$ cat src/rtl/lif_pkg.sv
// Shared types and constants for the LIF scheduler: FSM state encoding,
// index-width helper and default threshold/refractory values.
package lif_pkg;

   typedef enum logic [1:0] {
      ST_IDLE   = 2'd0,
      ST_UPDATE = 2'd1,
      ST_DONE   = 2'd2
   } state_t;

   localparam logic [7:0] DEF_THRESH = 8'd127;
   localparam int         DEF_REFRAC = 2;

   function automatic int idx_width(input int n);
      return (n <= 2) ? 1 : $clog2(n);
   endfunction

endpackage

$ cat src/rtl/lif_scheduler_if.sv
// Bus bundle for lif_scheduler: current-write handshake, timestep control,
// spike output and a debug view of the FSM state.
interface lif_scheduler_if
   import lif_pkg::*;
#(
   parameter int IDX_W = 2
);
   // cur_valid/cur_ready: a write transfers on any rising edge where both are
   // high; cur_idx/cur_data must be stable while cur_valid is high.
   logic             cur_valid;
   logic             cur_ready;
   logic [IDX_W-1:0] cur_idx;
   logic [7:0]       cur_data;
   logic             tick;
   logic             busy;
   logic             done;
   logic             spike_valid;
   logic [IDX_W-1:0] spike_idx;
   state_t           dbg_state;

   modport master (
      output cur_valid, cur_idx, cur_data, tick,
      input  cur_ready, busy, done, spike_valid, spike_idx, dbg_state
   );

   modport slave (
      input  cur_valid, cur_idx, cur_data, tick,
      output cur_ready, busy, done, spike_valid, spike_idx, dbg_state
   );
endinterface

$ cat src/rtl/lif_update.sv
// Shared combinational membrane update: leak by half, integrate the buffered
// current with 8-bit wrap, and compare against the spike threshold.
module lif_update
   import lif_pkg::*;
(
   input  logic [7:0] cur_buf,
   input  logic [7:0] mem,
   input  logic [7:0] thresh,
   output logic [7:0] next,
   output logic       fire
);

   always_comb begin
      next = cur_buf + (mem >> 1);
      fire = (next >= thresh);
   end

endmodule

$ cat src/rtl/lif_scheduler.sv
// Time-multiplexed leaky integrate-and-fire scheduler: one neuron visited per
// cycle after a tick. Optional refractory period enabled by LIF_REFRACTORY_EN.
module lif_scheduler
   import lif_pkg::*;
#(
   parameter int         N_NEURONS = 4,
   parameter logic [7:0] THRESH    = DEF_THRESH,
   parameter int         REFRAC    = DEF_REFRAC
) (
   input logic             clk,
   input logic             rst_n,
   lif_scheduler_if.slave  bus
);

   localparam int IDX_W = idx_width(N_NEURONS);

   state_t           state;
   state_t           state_nxt;
   logic             live;
   logic [IDX_W-1:0] idx;
   logic [7:0]       mem  [N_NEURONS];
   logic [7:0]       cbuf [N_NEURONS];
   logic             spike_valid;
   logic [IDX_W-1:0] spike_idx;
   logic [7:0]       upd_next;
   logic             upd_fire;
   logic             visit_fire;
   logic             write_en;
   logic             tick_en;
   logic             last;
   logic [8:0]       wr_sum;
   logic [7:0]       wr_sat;

   assign write_en = bus.cur_valid && bus.cur_ready;
   assign tick_en  = live && (state == ST_IDLE) && bus.tick;
   assign last     = (idx == IDX_W'(N_NEURONS - 1));
   assign wr_sum   = {1'b0, cbuf[bus.cur_idx]} + {1'b0, bus.cur_data};
   assign wr_sat   = wr_sum[8] ? 8'hff : wr_sum[7:0];

   lif_update u_update (
      .cur_buf (cbuf[idx]),
      .mem     (mem[idx]),
      .thresh  (THRESH),
      .next    (upd_next),
      .fire    (upd_fire)
   );

`ifdef LIF_REFRACTORY_EN
   logic [7:0] refr [N_NEURONS];
   logic       refr_active;
   assign refr_active = (refr[idx] != 8'd0);
   assign visit_fire  = upd_fire && !refr_active;
`else
   localparam int unused_refrac = REFRAC;
   assign visit_fire = upd_fire;
`endif

   always_ff @(posedge clk or negedge rst_n) begin
      if (!rst_n) state <= ST_IDLE;
      else        state <= state_nxt;
   end

   always_comb begin
      state_nxt = state;
      case (state)
         ST_IDLE:   if (tick_en) state_nxt = ST_UPDATE;
         ST_UPDATE: if (last)    state_nxt = ST_DONE;
         ST_DONE:                state_nxt = ST_IDLE;
         default:                state_nxt = ST_IDLE;
      endcase
   end

   // live holds cur_ready low until the first edge after reset release.
   always_comb begin
      bus.cur_ready   = live && (state == ST_IDLE);
      bus.busy        = (state != ST_IDLE) || spike_valid;
      bus.done        = (state == ST_DONE);
      bus.spike_valid = spike_valid;
      bus.spike_idx   = spike_idx;
      bus.dbg_state   = state;
   end

   always_ff @(posedge clk or negedge rst_n) begin
      if (!rst_n) begin
         live        <= 1'b0;
         idx         <= '0;
         spike_valid <= 1'b0;
         spike_idx   <= '0;
         for (int i = 0; i < N_NEURONS; i++) begin
            mem[i]  <= 8'd0;
            cbuf[i] <= 8'd0;
`ifdef LIF_REFRACTORY_EN
            refr[i] <= 8'd0;
`endif
         end
      end else begin
         live        <= 1'b1;
         spike_valid <= 1'b0;
         if (write_en) cbuf[bus.cur_idx] <= wr_sat;
         if (state == ST_IDLE) idx <= '0;
         if (state == ST_UPDATE) begin
            idx         <= idx + 1'b1;
            cbuf[idx]   <= 8'd0;
            spike_valid <= visit_fire;
            if (visit_fire) spike_idx <= idx;
`ifdef LIF_REFRACTORY_EN
            if (refr_active) begin
               mem[idx]  <= 8'd0;
               refr[idx] <= refr[idx] - 8'd1;
            end else if (upd_fire) begin
               mem[idx]  <= 8'd0;
               refr[idx] <= 8'(REFRAC);
            end else begin
               mem[idx]  <= upd_next;
            end
`else
            mem[idx] <= upd_fire ? 8'd0 : upd_next;
`endif
         end
      end
   end

endmodule

$ cat src/flat_wrapper.sv
// flat-port wrapper written by rule: the top's interface ports become plain ports
module lif_scheduler_flat import lif_pkg::*;
#(
   parameter int         N_NEURONS = 4,
   parameter logic [7:0] THRESH    = DEF_THRESH,
   parameter int         REFRAC    = DEF_REFRAC
)
  (clk, rst_n, bus_cur_valid, bus_cur_idx, bus_cur_data, bus_tick, bus_cur_ready, bus_busy, bus_done, bus_spike_valid, bus_spike_idx, bus_dbg_state);
  lif_scheduler_if #(.IDX_W((idx_width((4))))) bus_i ();
  input logic clk;
  input logic rst_n;
  input wire logic [$bits(bus_i.cur_valid)-1:0] bus_cur_valid;
  input wire logic [$bits(bus_i.cur_idx)-1:0] bus_cur_idx;
  input wire logic [$bits(bus_i.cur_data)-1:0] bus_cur_data;
  input wire logic [$bits(bus_i.tick)-1:0] bus_tick;
  output wire logic [$bits(bus_i.cur_ready)-1:0] bus_cur_ready;
  output wire logic [$bits(bus_i.busy)-1:0] bus_busy;
  output wire logic [$bits(bus_i.done)-1:0] bus_done;
  output wire logic [$bits(bus_i.spike_valid)-1:0] bus_spike_valid;
  output wire logic [$bits(bus_i.spike_idx)-1:0] bus_spike_idx;
  output wire logic [$bits(bus_i.dbg_state)-1:0] bus_dbg_state;
  assign bus_i.cur_valid = bus_cur_valid;
  assign bus_i.cur_idx = bus_cur_idx;
  assign bus_i.cur_data = bus_cur_data;
  assign bus_i.tick = bus_tick;
  assign bus_cur_ready = bus_i.cur_ready;
  assign bus_busy = bus_i.busy;
  assign bus_done = bus_i.done;
  assign bus_spike_valid = bus_i.spike_valid;
  assign bus_spike_idx = bus_i.spike_idx;
  assign bus_dbg_state = bus_i.dbg_state;
  lif_scheduler #(.N_NEURONS(N_NEURONS), .THRESH(THRESH), .REFRAC(REFRAC)) u_core (.clk(clk), .rst_n(rst_n), .bus(bus_i));
endmodule
$ cat config.mk
export PLATFORM = asap7
export DESIGN_NAME = lif_scheduler_flat
export DESIGN_NICKNAME = d
export VERILOG_FILES = /design/src/rtl/lif_pkg.sv /design/src/rtl/lif_scheduler_if.sv /design/src/rtl/lif_update.sv /design/src/rtl/lif_scheduler.sv /design/src/flat_wrapper.sv
export SDC_FILE = /design/constraint.sdc
export NUM_CORES = 1
export LEC_CHECK = 0
export BUFFER_PORTS_ARGS = -buffer_cell BUFx4_ASAP7_75t_R
export CAP_MARGIN = 20
export CORE_MARGIN = 2
export CORE_UTILIZATION = 62
export CORNER = BC
export DETAILED_ROUTE_END_ITERATION = 8
export GPL_TIMING_DRIVEN = 0
export PLACE_DENSITY = 0.82
export SETUP_SLACK_MARGIN = 15.0
export SLEW_MARGIN = 20
export SYNTH_ARGS = -nofsm -noshare
export SYNTH_HDL_FRONTEND = slang
export SYNTH_SLANG_ARGS = --single-unit
$ cat constraint.sdc
# times in ps, capacitances in fF
create_clock -name clk -period 440 [get_ports clk]
set_input_delay 88 -clock clk [delete_from_list [all_inputs] [get_ports clk]]
set_output_delay 88 -clock clk [all_outputs]
set_load 2 [all_outputs]
# Word-level counts from Yosys, hierarchy flattened
# Index checks and enable logic that the tools add are counted.
# word_totals
ff_bits,72
inputBits,14
out_inout_bits,8
wordCells,66
# classes
addsub,3
magnitude_cmp,5
n_eq_ne,5
muxes,25
bitwise_logic,4
n_reduce_logical,11
# op_table
operator,n
$mux W8,10
$bwmux W32,2
$mux W32,2
$bmux W8 S2,3
$and A32 B32 Y32,1
$demux W8 S2,2
$not A32 Y32,1
$add A8 B8 Y9,1
$add A8 B7 Y8,1
$ge A8 B7 Y1 const B,1
$mux W2,4
$ge A3 B3 Y1 const B,2
$lt A3 B1 Y1 const B,2
$not A2 Y3,2
$logic_and A1 B1 Y1,5
$eq A2 B2 Y1 const B,2
$ne A2 B1 Y1 const B,2
$pmux W2 S2,1
$reduce_and A2 Y1,2
$reduce_bool A2 Y1,2
$add A2 B1 Y2 const B,1
$eq A2 B1 Y1 const B,1
$logic_not A2 Y1,1
$logic_or A1 B1 Y1,1
$mux W1,1

# Longest topological paths before layout
# Gate-level depths: netlist (run 1).
# logic_depth
ltp_word,10
ltp_mapped,15
depth_no_buf,12

# By module
# A second synthesis (run 1) with hierarchy kept.
# unflattened
hier_cells,595
hier_area_um2,77.522
# modules_own_cells
mod,n_inst,cells_each,area_each_um2,seq_area_each_um2
lif_scheduler,1,517,68.570,27.294
lif_update,1,78,8.952,0.000

# Worst setup path before layout (run 1)
# No wires, ideal clock.
# synth_timing
kind,input-to-reg
from,in bus_cur_idx[0]
to,reg u_core.cbuf[16] in the netlist's numbering
t_arrival_ps,375.6
setup_slack_ps,58.5
cell_stages,14
path_buffers,4
path_cell_list,BUFx3 BUFx3 BUFx2 OA211x2 AO21x1 FAx1 INVx1 AO21x1 AND3x1 OR5x1 AND3x1 BUFx3 AO21x1 OA211x2
# synth_between
elab_chain_len,10
# synth_rtl
item,line_no,rtl
from (decl),flat_wrapper.sv:13,input wire logic [$bits(bus_i.cur_idx)-1:0] bus_cur_idx;
$not A2 Y3 (not written as such) *,"lif_scheduler.sv:37, lif_scheduler.sv:99",
$bmux W8 S2,lif_scheduler.sv:37,"assign wr_sum = {1'b0, cbuf[bus.cur_idx]} + {1'b0, bus.cur_data};"
$mux W8 (not written as such) (2 in a row),lif_scheduler.sv:37,
$add A8 B8 Y9,lif_scheduler.sv:37,
$mux W8,lif_scheduler.sv:38,assign wr_sat = wr_sum[8] ? 8'hff : wr_sum[7:0];
$bwmux W32 *,lif_scheduler.sv:99,if (write_en) cbuf[bus.cur_idx] <= wr_sat;
$mux W32 *,lif_scheduler.sv:99,
$and A32 B32 Y32 (no source line),--,
$mux W32 *,lif_scheduler.sv:101,if (state == ST_UPDATE) begin
"to (signal, indexed assignment)",lif_scheduler.sv:99,
to (decl),lif_scheduler.sv:22,logic [7:0] cbuf [N_NEURONS];
# Every way passes the cells marked *; elsewhere a longest branch is shown, timed or not. The select of a mux whose other input is x is not followed.
# A chain may end at the register's enable or synchronous reset.

# Final worst setup path (run 1)
# layout_timing
from,reg u_core.idx[1]
to,reg u_core.mem[4] in the netlist's numbering
# layout_between
elab_chain_len,8
# layout_rtl
item,line_no,rtl
from (decl),lif_scheduler.sv:20,logic [IDX_W-1:0] idx;
from (signal assigned),lif_scheduler.sv:102,idx <= idx + 1'b1;
$not A2 Y3 *,"lif_scheduler.sv:41, lif_scheduler.sv:42, lif_scheduler.sv:117",
$bmux W8 S2 (on tied branches),"lif_scheduler.sv:41, lif_scheduler.sv:42",
$mux W8 (on tied branches) (2 in a row),"lif_scheduler.sv:41, lif_scheduler.sv:42",
$add A8 B7 Y8,lif_update.sv:14,next = cur_buf + (mem >> 1);
$ge A8 B7 Y1,lif_update.sv:15,fire = (next >= thresh);
$mux W8,lif_scheduler.sv:117,mem[idx] <= upd_fire ? 8'd0 : upd_next;
$bwmux W32 *,lif_scheduler.sv:117,
"to (signal, indexed assignment)",lif_scheduler.sv:117,
to (decl),lif_scheduler.sv:21,logic [7:0] mem [N_NEURONS];
# Marked as above.

==> results of run 1 <==
state kept, by name, summed over array words and instances (netlist names):
signal	cells
u_core.cbuf	32
u_core.mem	24
u_core.bus.dbg_state	2
u_core.bus.spike_idx	2
u_core.idx	2
u_core.bus.spike_valid	1
u_core.live	1
worst paths after layout:
check                                        startpoint                       to  slack, ps
worst min register to register  u_core.bus.spike_idx[1]  u_core.bus.spike_idx[1]         50
min in group asynchronous                         rst_n   u_core.bus.spike_valid         51
worst max register to register            u_core.idx[1]            u_core.mem[4]         68
worst min-delay path            u_core.bus.spike_idx[1]  u_core.bus.spike_idx[1]         50
max in group asynchronous                         rst_n           u_core.mem[13]        342
worst max-delay path                      u_core.idx[1]            u_core.mem[4]         68
layer usage:
metal / global-route usage (%) / vias up / wire (um)
M7: 0 / - / 0
M6: 0 / 0 / 0
M2: 19.2 / 2892 / 527
M1: - / 1923 / -
M5: 1.36 / 0 / 15
M3: 18.9 / 357 / 791
M4: 1.94 / 20 / 160
power groups by stage:
stage                     clock network, W  registers (W)  logic, W
after floorplan                          0       0.000428  0.000998
after global placement                   0       0.000443   0.00112
after detailed placement                 0       0.000445   0.00113
after CTS                         0.000143       0.000438   0.00113
after global routing              0.000151       0.000445   0.00119
final                             0.000144       0.000440   0.00114
area by class of cell:
type                    count  share of cell area (%)
plain buffers              30                    3.15
clock buffers              12                    1.59
clock inverters             2                   0.205
inverters                  43                    2.44
multi-input cells         374                    52.6
flip-flops and latches     64                    31.0
well taps                  76                    2.83
tie cells                  65                    3.64
repair buffers             19                    2.48
worst min-delay path: stages, from the launching register on:
cell and delay, ps:
DFFASRHQNx1 41, INVx1 8, OA21x2 16
per-stage QoR:
| stage | hold slack [ps] | instances | area [um^2] | total power, W | setup slack [ps] |
|---|---|---|---|---|---|
| 2_1_floorplan | 48.7 | 576 | 72.6 | 0.00143 | 58.5 |
| 3_3_place_gp | 49.4 | 671 | 76.8 | 0.00156 | 35.9 |
| 3_5_place_dp | 49.7 | 671 | 76.8 | 0.00158 | 32.4 |
| 4_1_cts | 50.5 | 685 | 78.2 | 0.00172 | 70.1 |
| 5_1_grt | 52.0 | 685 | 78.2 | 0.00178 | 56.8 |
| 6_report | 50.3 | 685 | 78.2 | 0.00172 | 68.1 |
cells in the final DEF, fill, tap and decap left out, types with 2 or more instances in the layout:
cell type,netlist,layout
AO211x2,13,13
OA21x2,19,19
INVx2,2,2
OR5x1,4,4
DFFASRHQNx1,64,64
XNOR2x1,2,2
FAx1,2,2
AND2x2,32,32
AND4x1,2,2
OAI21x1,4,4
AO221x1,3,3
TIEHIx1,1,65
OA222x2,2,2
NAND2x1,57,57
OA31x2,5,5
BUFx4,0,19
XNOR2x2,10,10
OR2x2,12,12
BUFx3,6,6
OR4x1,5,5
AND3x1,16,16
AO21x1,48,48
OR3x1,16,16
OA211x2,53,53
BUFx2,21,30
MAJx2,2,2
BUFx6f,2,2
XOR2x2,4,4
BUFx8,0,2
AOI211x1,9,9
INVx1,41,41
AOI21x1,14,14
NOR2x1,31,31
cell families after synthesis:
kind of cell               Yosys count  share of synthesized area, %
adders and majority gates            4                         0.961
DFF                                 64                          34.7
AOI/OAI and AO/OA                  178                          31.8
xor gates and xnor gates            16                          3.72
other                                1                        0.0626
buffers and inverters               73                          6.26
and+or+nand+nor                    176                          22.4
==> impl_metrics.sql, run 1 <==
INSERT INTO impl_metrics (metric_group, metric, value, unit) VALUES
('clocking', 'post_cts_resize_count', '0', ''),
('worst_setup_path', 'nature_of_the_critical_path_startpoint', 'flop', ''),
('global_routing', 'grt_overflow', '0', ''),
('finish', 'fin_nets', '622', ''),
('worst_setup_path', 'timing.critical_path.max_delay_family', 'simple AND/OR/NAND/NOR gates', ''),
('yosys', 'post-synth-top-area-fraction', '34.7', '%'),
('finish', 'ff_latch_area', '24.3', 'um^2'),
('global_routing', 'grt_first_pass_wirelength', '2.39', 'mm'),
('finish', 'multi_input_area', '41.1', 'um^2'),
('power_and_ir_drop', 'combinationalPowerShare', '66.1', '%'),
('worst_setup_path', 'critPathRequiredTime', '482', 'ps'),
('power_and_ir_drop', 'total_switching_power', '0.000749', 'W'),
('drt', 'initialDrtViolationCount', '116', ''),
('outcome', 'run_status', 'finished, final reports clean', ''),
('power_and_ir_drop', 'powerDensity', '22000', 'nW/um^2'),
('sta', 'finalWorstPathRequiredPeriod', '372', 'ps'),
('sta', 'max_freq', '2690', 'MHz'),
('worst_setup_path', 'timing_worst_setup_path_type', 'reg2reg', ''),
('yosys', 'synth_largest_area_cell', 'DFFASRHQNx1', ''),
('sta', 'final_min_period_over_clock_period', '84.5', '%'),
('power_and_ir_drop', 'irDropWorstVdd', '9.50', 'mV'),
('clocking', 'tritoncts', 'built', ''),
('worst_setup_path', 'crit_path_max_incr_delay', '64', 'ps'),
('finish', 'postLayoutCoreUtil', '72.4', '%'),
('sta', 'timing.setup.tns', '0', 'ps'),
('drt', 'routed_wirelength', '1.49', 'mm'),
('drt', 'num_vias', '5192', ''),
('worst_setup_path', 'path_cells', 'BUFx6f -> NAND2x1 -> OA211x2 -> NOR2x1 -> NOR2x1 -> FAx1 -> AO32x1 -> AO31x2 -> XNOR2x1 -> OR5x1 -> OR4x2 -> AND4x1 -> OA21x2', ''),
('power_and_ir_drop', 'power.static_leakage', '41.4', 'nW'),
('die', 'effective_utilization_at_floorplan', '64.6', '%'),
('die', 'io_pins', '22', ''),
('clocking', 'cts-buffers-inserted', '9', ''),
('worst_setup_path', 'critical_path_peak_fanout', '10', ''),
('worst_setup_path', 'cp.depth', '13', ''),
('worst_setup_path', 'timing.critical_path.slowest_stage_cell', 'DFFASRHQNx1', ''),
('worst_setup_path', 'critPathCaptureType', 'flop', ''),
('worst_setup_path', 'worstPathBufferInverterCount', '1', ''),
('placed_design', 'io_buffers', '19', ''),
('die', 'die_height', '14.6', 'um'),
('drt', 'route.detailed.vias_per_inst', '7.58', ''),
('power_and_ir_drop', 'power.clock.fraction', '8.3', '%'),
('yosys', 'synthesis.instances', '512', ''),
('sta', 'fin_max_slew_vios', '0', ''),
('sta', 'hold_viol_final', '0', ''),
('global_routing', 'gr-usage-all-layers', '8.62', '%'),
('clocking', 'post-cts-setup-buffer-count', '0', ''),
('clocking', 'clock-root-buffer', 'BUFx2', ''),
('clocking', 'clkLatencyLatePin', '46', 'ps'),
('worst_setup_path', 'worst-endpoint-arrival', '414', 'ps'),
('worst_setup_path', 'timing.critical_path.mode_cell', 'NOR2x1', ''),
('drt', 'detail_route.drc_violations', '0', ''),
('yosys', 'synth_top_cells_by_count', '64 x DFFASRHQNx1, 57 x NAND2x1, 53 x OA211x2, 48 x AO21x1, 41 x INVx1', ''),
('yosys', 'yosys.cell_types.count', '41', ''),
('yosys', 'top_cells_by_area_in_the_synthesized_netlist', 'DFFASRHQNx1 35%, OA211x2 8.9%, NAND2x1 7.1%, AO21x1 6.0%, AO211x2 4.3%', ''),
('power_and_ir_drop', 'netSwitchingFraction', '43.5', '%'),
('worst_setup_path', 'rr_worst_depth', '13', ''),
('finish', 'fillCellCount', '566', ''),
('yosys', 'async_set_or_reset_register_ratio_after_synthesis', '100', '%'),
('yosys', 'seq_cells_post_synth', '64', ''),
('die', 'floorplan.die_area', '214', 'um^2'),
('die', 'fp.coreArea', '108', 'um^2'),
('clocking', 'clock_transition_at_the_registers_of_the_reported_paths', '24', 'ps'),
('sta', 'finalSetupViolCount', '0', ''),
('hold_path', 'worst_hold_class', 'reg2reg', ''),
('placed_design', 'gp_routability_congestion', '0.553', ''),
('sta', 'slew-limit-headroom', '52.8', '%'),
('clocking', 'tritoncts_num_sinks', '64', ''),
('die', 'fp.dieW', '14.6', 'um'),
('yosys', 'syn_area', '69.8', 'um^2'),
('yosys', 'synth_top_flop_cell', 'DFFASRHQNx1', ''),
('clocking', 'cts-root-to-sink-buffers', '2', '');
No activity file was read; power rests on OpenSTA's default activity.
==> inputs of run 2 (changes only) <==
Clock period 440 ps to 353 ps, I/O delays scaled along.
==> run 2 against run 1 <==
Against the previous run:
- the run now ends with negative setup slack unresolved
- clock power increased by 29%
- final cell count increased by 3.2%
- total power increased by 32%
- die area unchanged
- sequential power increased by 24%
- sequential cell count unchanged
- routed wire length increased by 3.7%
- clock-buffer cell count decreased by 1
- critical endpoint is now u_core.bus.spike_idx[1]
==> impl_metrics.sql, run 2 (synthesis gave the netlist of run 1 again) <==
INSERT INTO impl_metrics (metric_group, metric, value, unit) VALUES
('sta', 'worst_slack', '-4.40', 'ps'),
('finish', 'largest_registers', 'u_core.cbuf (32), u_core.mem (24)', ''),
('drt', 'initialDrtViolationCount', '118', ''),
('clocking', 'tritoncts', 'built', ''),
('placed_design', 'io_buffers', '19', ''),
('finish', 'post_route_cells_drive_above_1_share', '39.6', '%'),
('sta', 'fin_max_slew_vios', '0', ''),
('worst_setup_path', 'worstPathBufferInverterCount', '2', ''),
('power_and_ir_drop', 'power.static_leakage', '44.6', 'nW'),
('die', 'floorplan.rows', '38', ''),
('global_routing', 'via_count_of_the_first_global_routing_pass', '4809', ''),
('worst_setup_path', 'rrSetupSlack', '-4', 'ps'),
('worst_setup_path', 'critPathRequiredTime', '401', 'ps'),
('sta', 'grt_setup_unrepaired', 'true', ''),
('finish', 'registers.top_by_ff_count', 'u_core.cbuf', ''),
('worst_setup_path', 'critPathCaptureType', 'flop', ''),
('drt', 'firstDrtPassIters', '4', ''),
('finish', 'layout.cells.most_common_list', '65 x TIEHIx1, 64 x DFFASRHQNx1, 57 x NAND2x1', ''),
('die', 'fp.dieW', '14.6', 'um'),
('sta', 'worstMarginPinSlew', '142', 'ps'),
('sta', 'final_min_period_over_clock_period', '101', '%'),
('placed_design', 'placed_area', '77.4', 'um^2'),
('drt', 'detail-route-antenna-nets', '0', ''),
('clocking', 'clock-root-buffer', 'BUFx2', ''),
('drt', 'm4RoutedLength', '171', 'um'),
('die', 'die_height', '14.6', 'um'),
('finish', 'largest_register_ffs', '32', ''),
('worst_setup_path', 'crit_path_max_incr_delay', '59', 'ps'),
('sta', 'slew-limit-headroom', '55.5', '%'),
('clocking', 'postCtsHoldBufs', '0', ''),
('worst_setup_path', 'nature_of_the_critical_path_startpoint', 'flop', ''),
('clocking', 'cts_max_level', '3', ''),
('finish', 'postLayoutCoreUtil', '75.0', '%'),
('outcome', 'violations', 'negative setup slack', ''),
('power_and_ir_drop', 'irDropWorstVdd', '11.9', 'mV'),
('power_and_ir_drop', 'powerDensity', '28000', 'nW/um^2'),
('clocking', 'tritoncts_num_sinks', '64', ''),
('worst_setup_path', 'timing.critical_path.slowest_stage_cell', 'DFFASRHQNx1', ''),
('drt', 'detail_route.drc_violations', '0', ''),
('outcome', 'run_status', 'finished, violations left', ''),
('clocking', 'cts-root-to-sink-buffers', '2', ''),
('worst_setup_path', 'timing_worst_setup_path_type', 'reg2reg', ''),
('finish', 'final_common_cell', 'TIEHIx1', ''),
('job', 'max_cap_violations', '0', ''),
('finish', 'fillCellCount', '558', ''),
('sta', 'timing.setup.tns', '-16.7', 'ps'),
('placed_design', 'gp_routability_congestion', '0.553', ''),
('die', 'floorplan.die_area', '214', 'um^2'),
('hold_path', 'worst_hold_class', 'in2async', ''),
('finish', 'final_cell_area', '81.0', 'um^2'),
('drt', 'dr_wl_m3', '838', 'um'),
('sta', 'final_layout_worst_hold_slack', '32.8', 'ps'),
('global_routing', 'grt_first_pass_wirelength', '2.40', 'mm'),
('drt', 'num_vias', '5329', ''),
('placed_design', 'place_hpwl', '1.18', 'mm'),
('worst_setup_path', 'critical_path_peak_fanout', '7', ''),
('sta', 'finalSetupViolCount', '7', ''),
('sta', 'hold_viol_final', '0', ''),
('finish', 'num_antenna_cells', '0', ''),
('worst_setup_path', 'worst-endpoint-arrival', '406', 'ps'),
('global_routing', 'grt_overflow', '0', ''),
('drt', 'drt-m2-wl', '510', 'um'),
('die', 'fp.coreArea', '108', 'um^2'),
('global_routing', 'grt_max_degree', '65', ''),
('die', 'io_pins', '22', ''),
('sta', 'max_freq', '2800', 'MHz'),
('drt', 'wire_per_inst', '2.19', 'um'),
('sta', 'fin_worst_skew', '5.17', 'ps'),
('clocking', 'clkLatencyLatePin', '48', 'ps'),
('global_routing', 'gr-usage-all-layers', '8.72', '%'),
('sta', 'finalWorstPathRequiredPeriod', '357', 'ps'),
('die', 'effective_utilization_at_floorplan', '64.6', '%'),
('worst_setup_path', 'timing.critical_path.max_delay_family', 'simple AND/OR/NAND/NOR gates', ''),
('finish', 'layout-area-overhead-vs-synth', '16.1', '%'),
('worst_setup_path', 'path_cells', 'BUFx6f -> NAND2x1 -> OA211x2 -> NOR2x1 -> NOR2x1 -> FAx1 -> AO32x1 -> AO31x2 -> XNOR2x1 -> OR5x1 -> OR4x2 -> BUFx6f -> AO211x2 -> OA21x2', ''),
('clocking', 'cts-buffers-inserted', '9', ''),
('clocking', 'clock_transition_at_the_registers_of_the_reported_paths', '27', 'ps'),
('finish', 'fin_nets', '642', ''),
('drt', 'routed_wirelength', '1.55', 'mm'),
('drt', 'route.detailed.vias_per_inst', '7.54', '');
-- run 2: what timing repair did --
item / 4_1_cts / 5_1_grt
gates cloned: 0 / 1
hold endpoints to repair: 0 / 0
resized for setup: 5 / 10
pin swaps: 16 / 17
setup endpoints to repair: 21 / 27
setup buffers: 9 / 10
-- run 2: path summary, 6_finish.rpt --
check | from | cells after the start | endpoint
max in group asynchronous | rst_n | 1 | u_core.mem[28]
worst max-delay path | u_core.idx[1] | 14 | u_core.bus.spike_idx[1]
worst max register to register | u_core.idx[1] | 14 | u_core.bus.spike_idx[1]
worst min register to register | u_core.bus.spike_idx[1] | 2 | u_core.bus.spike_idx[1]
worst min-delay path | rst_n | 1 | u_core.bus.spike_idx[1]
min in group clk | bus_tick | 2 | u_core.bus.dbg_state[0]
-- run 2: final cells by class --
type / instances / area [um^2] / share of cell area (%)
plain buffers: 30 / 3.25 / 4.01
clock buffers: 11 / 1.06 / 1.31
clock inverters: 5 / 0.437 / 0.540
inverters: 43 / 1.95 / 2.41
multi-input cells: 374 / 41.2 / 50.8
flip-flops and latches: 64 / 24.3 / 29.9
well taps: 76 / 2.22 / 2.73
tie cells: 65 / 2.84 / 3.51
repair buffers: 39 / 3.81 / 4.70
-- run 2: through the flow --
stage                     cells  total power (W)  setup slack, ps
after floorplan             576          0.00178             12.6
after global placement      671          0.00195            -14.9
after detailed placement    671          0.00197            -17.5
after CTS                   696          0.00218            -2.32
after global routing        707          0.00234            -13.3
final                       707          0.00227            -4.40
-- run 2: metal layers --
layer / share of wire, % / track usage [%]
M2: 33 / 18.5
M3: 54 / 19.4
M4: 11 / 2.24
M5: 1.9 / 1.86
M6: 0 / 0
M7: 0 / 0
-- run 2: report_power, final --
group | internal, W | total, W | leakage (nW) | switching, W
sequential | 0.000423 | 0.000546 | 7.05 | 0.000123
combinational | 0.000796 | 0.00154 | 36.4 | 0.000740
clock | 0.0000754 | 0.000186 | 1.10 | 0.000111
==> inputs of run 3 (changes only) <==
Settings changed: CORE_ASPECT_RATIO set to 0.75.
==> run 3 against run 2 <==
Against the previous run:
- the flow still finishes with violations (negative setup slack)
- routed wire length increased by 3.3%
- clock skew shrank 1.8 ps
- register-to-register slack got worse by 3 ps
- sequential share of layout area rose by 0.19 points
- worst hold slack better by 8.3 ps
- die area is 0.41% higher
- first-iteration DRC count increased by 41%
- total power fell by 0.29%
- setup slack worse by 3.0 ps
- final cell count is 2.1% lower
==> impl_metrics.sql, run 3 (synthesis gave the netlist of run 1 again) <==
INSERT INTO impl_metrics (metric_group, metric, value, unit) VALUES
('drt', 'wire_per_inst', '2.31', 'um'),
('worst_setup_path', 'path_cells', 'BUFx6f -> NAND2x1 -> OA211x2 -> NOR2x1 -> NOR2x1 -> FAx1 -> AO32x1 -> AO31x2 -> XNOR2x1 -> OR5x1 -> OR4x2 -> BUFx6f -> AO211x2 -> OA21x2', ''),
('finish', 'layout-area-overhead-vs-synth', '15.3', '%'),
('drt', 'drt-m2-wl', '567', 'um'),
('die', 'effective_utilization_at_floorplan', '64.5', '%'),
('sta', 'timing.setup.tns', '-54.2', 'ps'),
('worst_setup_path', 'timing.critical_path.slowest_stage_cell', 'DFFASRHQNx1', ''),
('sta', 'fin_worst_skew', '3.37', 'ps'),
('drt', 'route.detailed.vias_per_inst', '7.92', ''),
('outcome', 'run_status', 'finished, violations left', ''),
('finish', 'fin_nets', '637', ''),
('clocking', 'clkLatencyLatePin', '47', 'ps'),
('global_routing', 'grt_first_pass_wirelength', '2.50', 'mm'),
('finish', 'postLayoutCoreUtil', '74.4', '%'),
('clocking', 'clock_transition_at_the_registers_of_the_reported_paths', '16', 'ps'),
('job', 'max_cap_violations', '0', ''),
('drt', 'detail-route-antenna-nets', '0', ''),
('power_and_ir_drop', 'power.total', '0.00226', 'W'),
('finish', 'layout.cells.non_filler', '692', ''),
('finish', 'num_antenna_cells', '0', ''),
('die', 'die_height', '13.2', 'um'),
('die', 'fp.dieW', '16.3', 'um'),
('clocking', 'clock-root-buffer', 'BUFx4', ''),
('finish', 'layout.cells.most_common_list', '65 x TIEHIx1, 64 x DFFASRHQNx1, 56 x NAND2x1', ''),
('placed_design', 'place_worst_setup_slack', '-19.8', 'ps'),
('drt', 'initialDrtViolationCount', '166', ''),
('die', 'floorplan.die_area', '214', 'um^2'),
('clocking', 'cts-buffers-inserted', '9', ''),
('placed_design', 'place_hpwl', '1.19', 'mm'),
('sta', 'fin_max_slew_vios', '0', ''),
('finish', 'post_route_cells_drive_above_1_share', '39.0', '%'),
('drt', 'route.top_layer_used', 'M5', ''),
('sta', 'worst_slack', '-7.36', 'ps'),
('sta', 'finalSetupViolCount', '14', ''),
('sta', 'final_min_period_over_clock_period', '102', '%'),
('finish', 'registers.top_by_ff_count', 'u_core.cbuf', ''),
('placed_design', 'gp_routability_congestion', '0.619', ''),
('sta', 'grt_setup_unrepaired', 'true', ''),
('clocking', 'tritoncts', 'built', ''),
('clocking', 'postCtsHoldBufs', '0', ''),
('global_routing', 'via_count_of_the_first_global_routing_pass', '4821', ''),
('die', 'fp.coreArea', '108', 'um^2'),
('worst_setup_path', 'timing_worst_setup_path_type', 'reg2reg', ''),
('drt', 'firstDrtPassIters', '4', ''),
('placed_design', 'io_buffers', '19', ''),
('global_routing', 'gr-usage-all-layers', '8.99', '%'),
('drt', 'num_vias', '5481', ''),
('finish', 'fillCellCount', '563', ''),
('die', 'io_pins', '22', ''),
('worst_setup_path', 'nature_of_the_critical_path_startpoint', 'flop', ''),
('hold_path', 'worst_hold_class', 'in2reg', ''),
('drt', 'dr_wl_m3', '742', 'um'),
('worst_setup_path', 'critical_path_peak_fanout', '7', ''),
('clocking', 'cts-root-to-sink-buffers', '2', ''),
('worst_setup_path', 'crit_path_max_incr_delay', '56', 'ps'),
('drt', 'detail_route.drc_violations', '0', ''),
('placed_design', 'dp_cells', '661', ''),
('outcome', 'violations', 'negative setup slack', ''),
('power_and_ir_drop', 'power.static_leakage', '44.4', 'nW'),
('finish', 'largest_registers', 'u_core.cbuf (32), u_core.mem (24)', ''),
('clocking', 'tritoncts_num_sinks', '64', ''),
('worst_setup_path', 'worst-endpoint-arrival', '403', 'ps'),
('power_and_ir_drop', 'irDropWorstVdd', '7.07', 'mV'),
('sta', 'hold_viol_final', '0', ''),
('sta', 'finalWorstPathRequiredPeriod', '360', 'ps'),
('finish', 'largest_register_ffs', '32', ''),
('die', 'floorplan.rows', '33', ''),
('worst_setup_path', 'critPathRequiredTime', '396', 'ps'),
('worst_setup_path', 'critPathCaptureType', 'flop', ''),
('power_and_ir_drop', 'powerDensity', '28100', 'nW/um^2'),
('sta', 'max_freq', '2780', 'MHz'),
('finish', 'final_common_cell', 'TIEHIx1', ''),
('sta', 'slew-limit-headroom', '62.3', '%'),
('sta', 'worstMarginPinSlew', '121', 'ps'),
('global_routing', 'grt_overflow', '0', ''),
('drt', 'routed_wirelength', '1.60', 'mm'),
('clocking', 'cts_max_level', '3', ''),
('drt', 'm4RoutedLength', '255', 'um'),
('global_routing', 'grt_max_degree', '65', '');
## run 3: cell count changes in the layout (fill, tap and decap cells not counted), sizes merged
cell  delta
BUF      -1
INV      -4
## run 3: per-layer routing
layer	vias to the layer above	GRT usage, %
M7	-	0
M4	38	2.62
M5	0	1.80
M1	1954	-
M6	0	0
M2	2992	22.3
M3	497	17.1
## run 3: what timing repair did
action / CTS / global route
setup buffers: 15 / 0
resized for setup: 3 / 1
hold endpoints to repair: 0 / 0
pin swaps: 15 / 12
setup endpoints to repair: 21 / 27
## run 3: final timing paths
kind,slack (ps),endpoint,start,cells after the start
max,-7,u_core.bus.spike_idx[1],u_core.idx[1],14
min,41,u_core.bus.dbg_state[0],bus_tick,2
max reg2reg,-7,u_core.bus.spike_idx[1],u_core.idx[1],14
min reg2reg,50,u_core.bus.spike_idx[0],u_core.bus.spike_idx[0],2
max in group asynchronous,279,u_core.cbuf[18],rst_n,1
min in group asynchronous,43,u_core.live,rst_n,1
## run 3: critical path, delay by kind of cell (launching register included)
family,cells,cell delay (ps)
and+or+nand+nor,5,112
AOI/OAI and AO/OA,5,102
DFF,1,56
buffers and inverters,2,41
adders and majority gates,1,25
xor gates and xnor gates,1,17
## run 3: power by group
group / internal (W) / leakage [nW] / switching (W)
combinational: 0.000751 / 35.8 / 0.000738
clock: 0.000130 / 1.55 / 0.0000968
sequential: 0.000424 / 7.05 / 0.000121
total: 0.00130 / 44.4 / 0.000956
## run 3: cell type report
cell class / count / area [um^2] / share of cell area (%)
buffer: 30 / 3.12 / 3.87
clock buffer: 15 / 1.84 / 2.28
clock inverter: 1 / 0.0729 / 0.0905
inverter: 43 / 1.92 / 2.39
multi-input combinational: 374 / 41.2 / 51.2
sequential: 64 / 24.3 / 30.1
tap: 66 / 1.92 / 2.39
tie: 65 / 2.84 / 3.53
timing repair buffer: 34 / 3.31 / 4.11
## run 3: per-stage QoR
| stage | hold WS (ps) | instance area (um^2) |
|---|---|---|
| after floorplan | 48.7 | 73.3 |
| after global placement | 49.3 | 77.1 |
| after detailed placement | 49.5 | 77.1 |
| after CTS | 40.7 | 80.5 |
| after global routing | 39.3 | 80.5 |
| final | 41.1 | 80.5 |
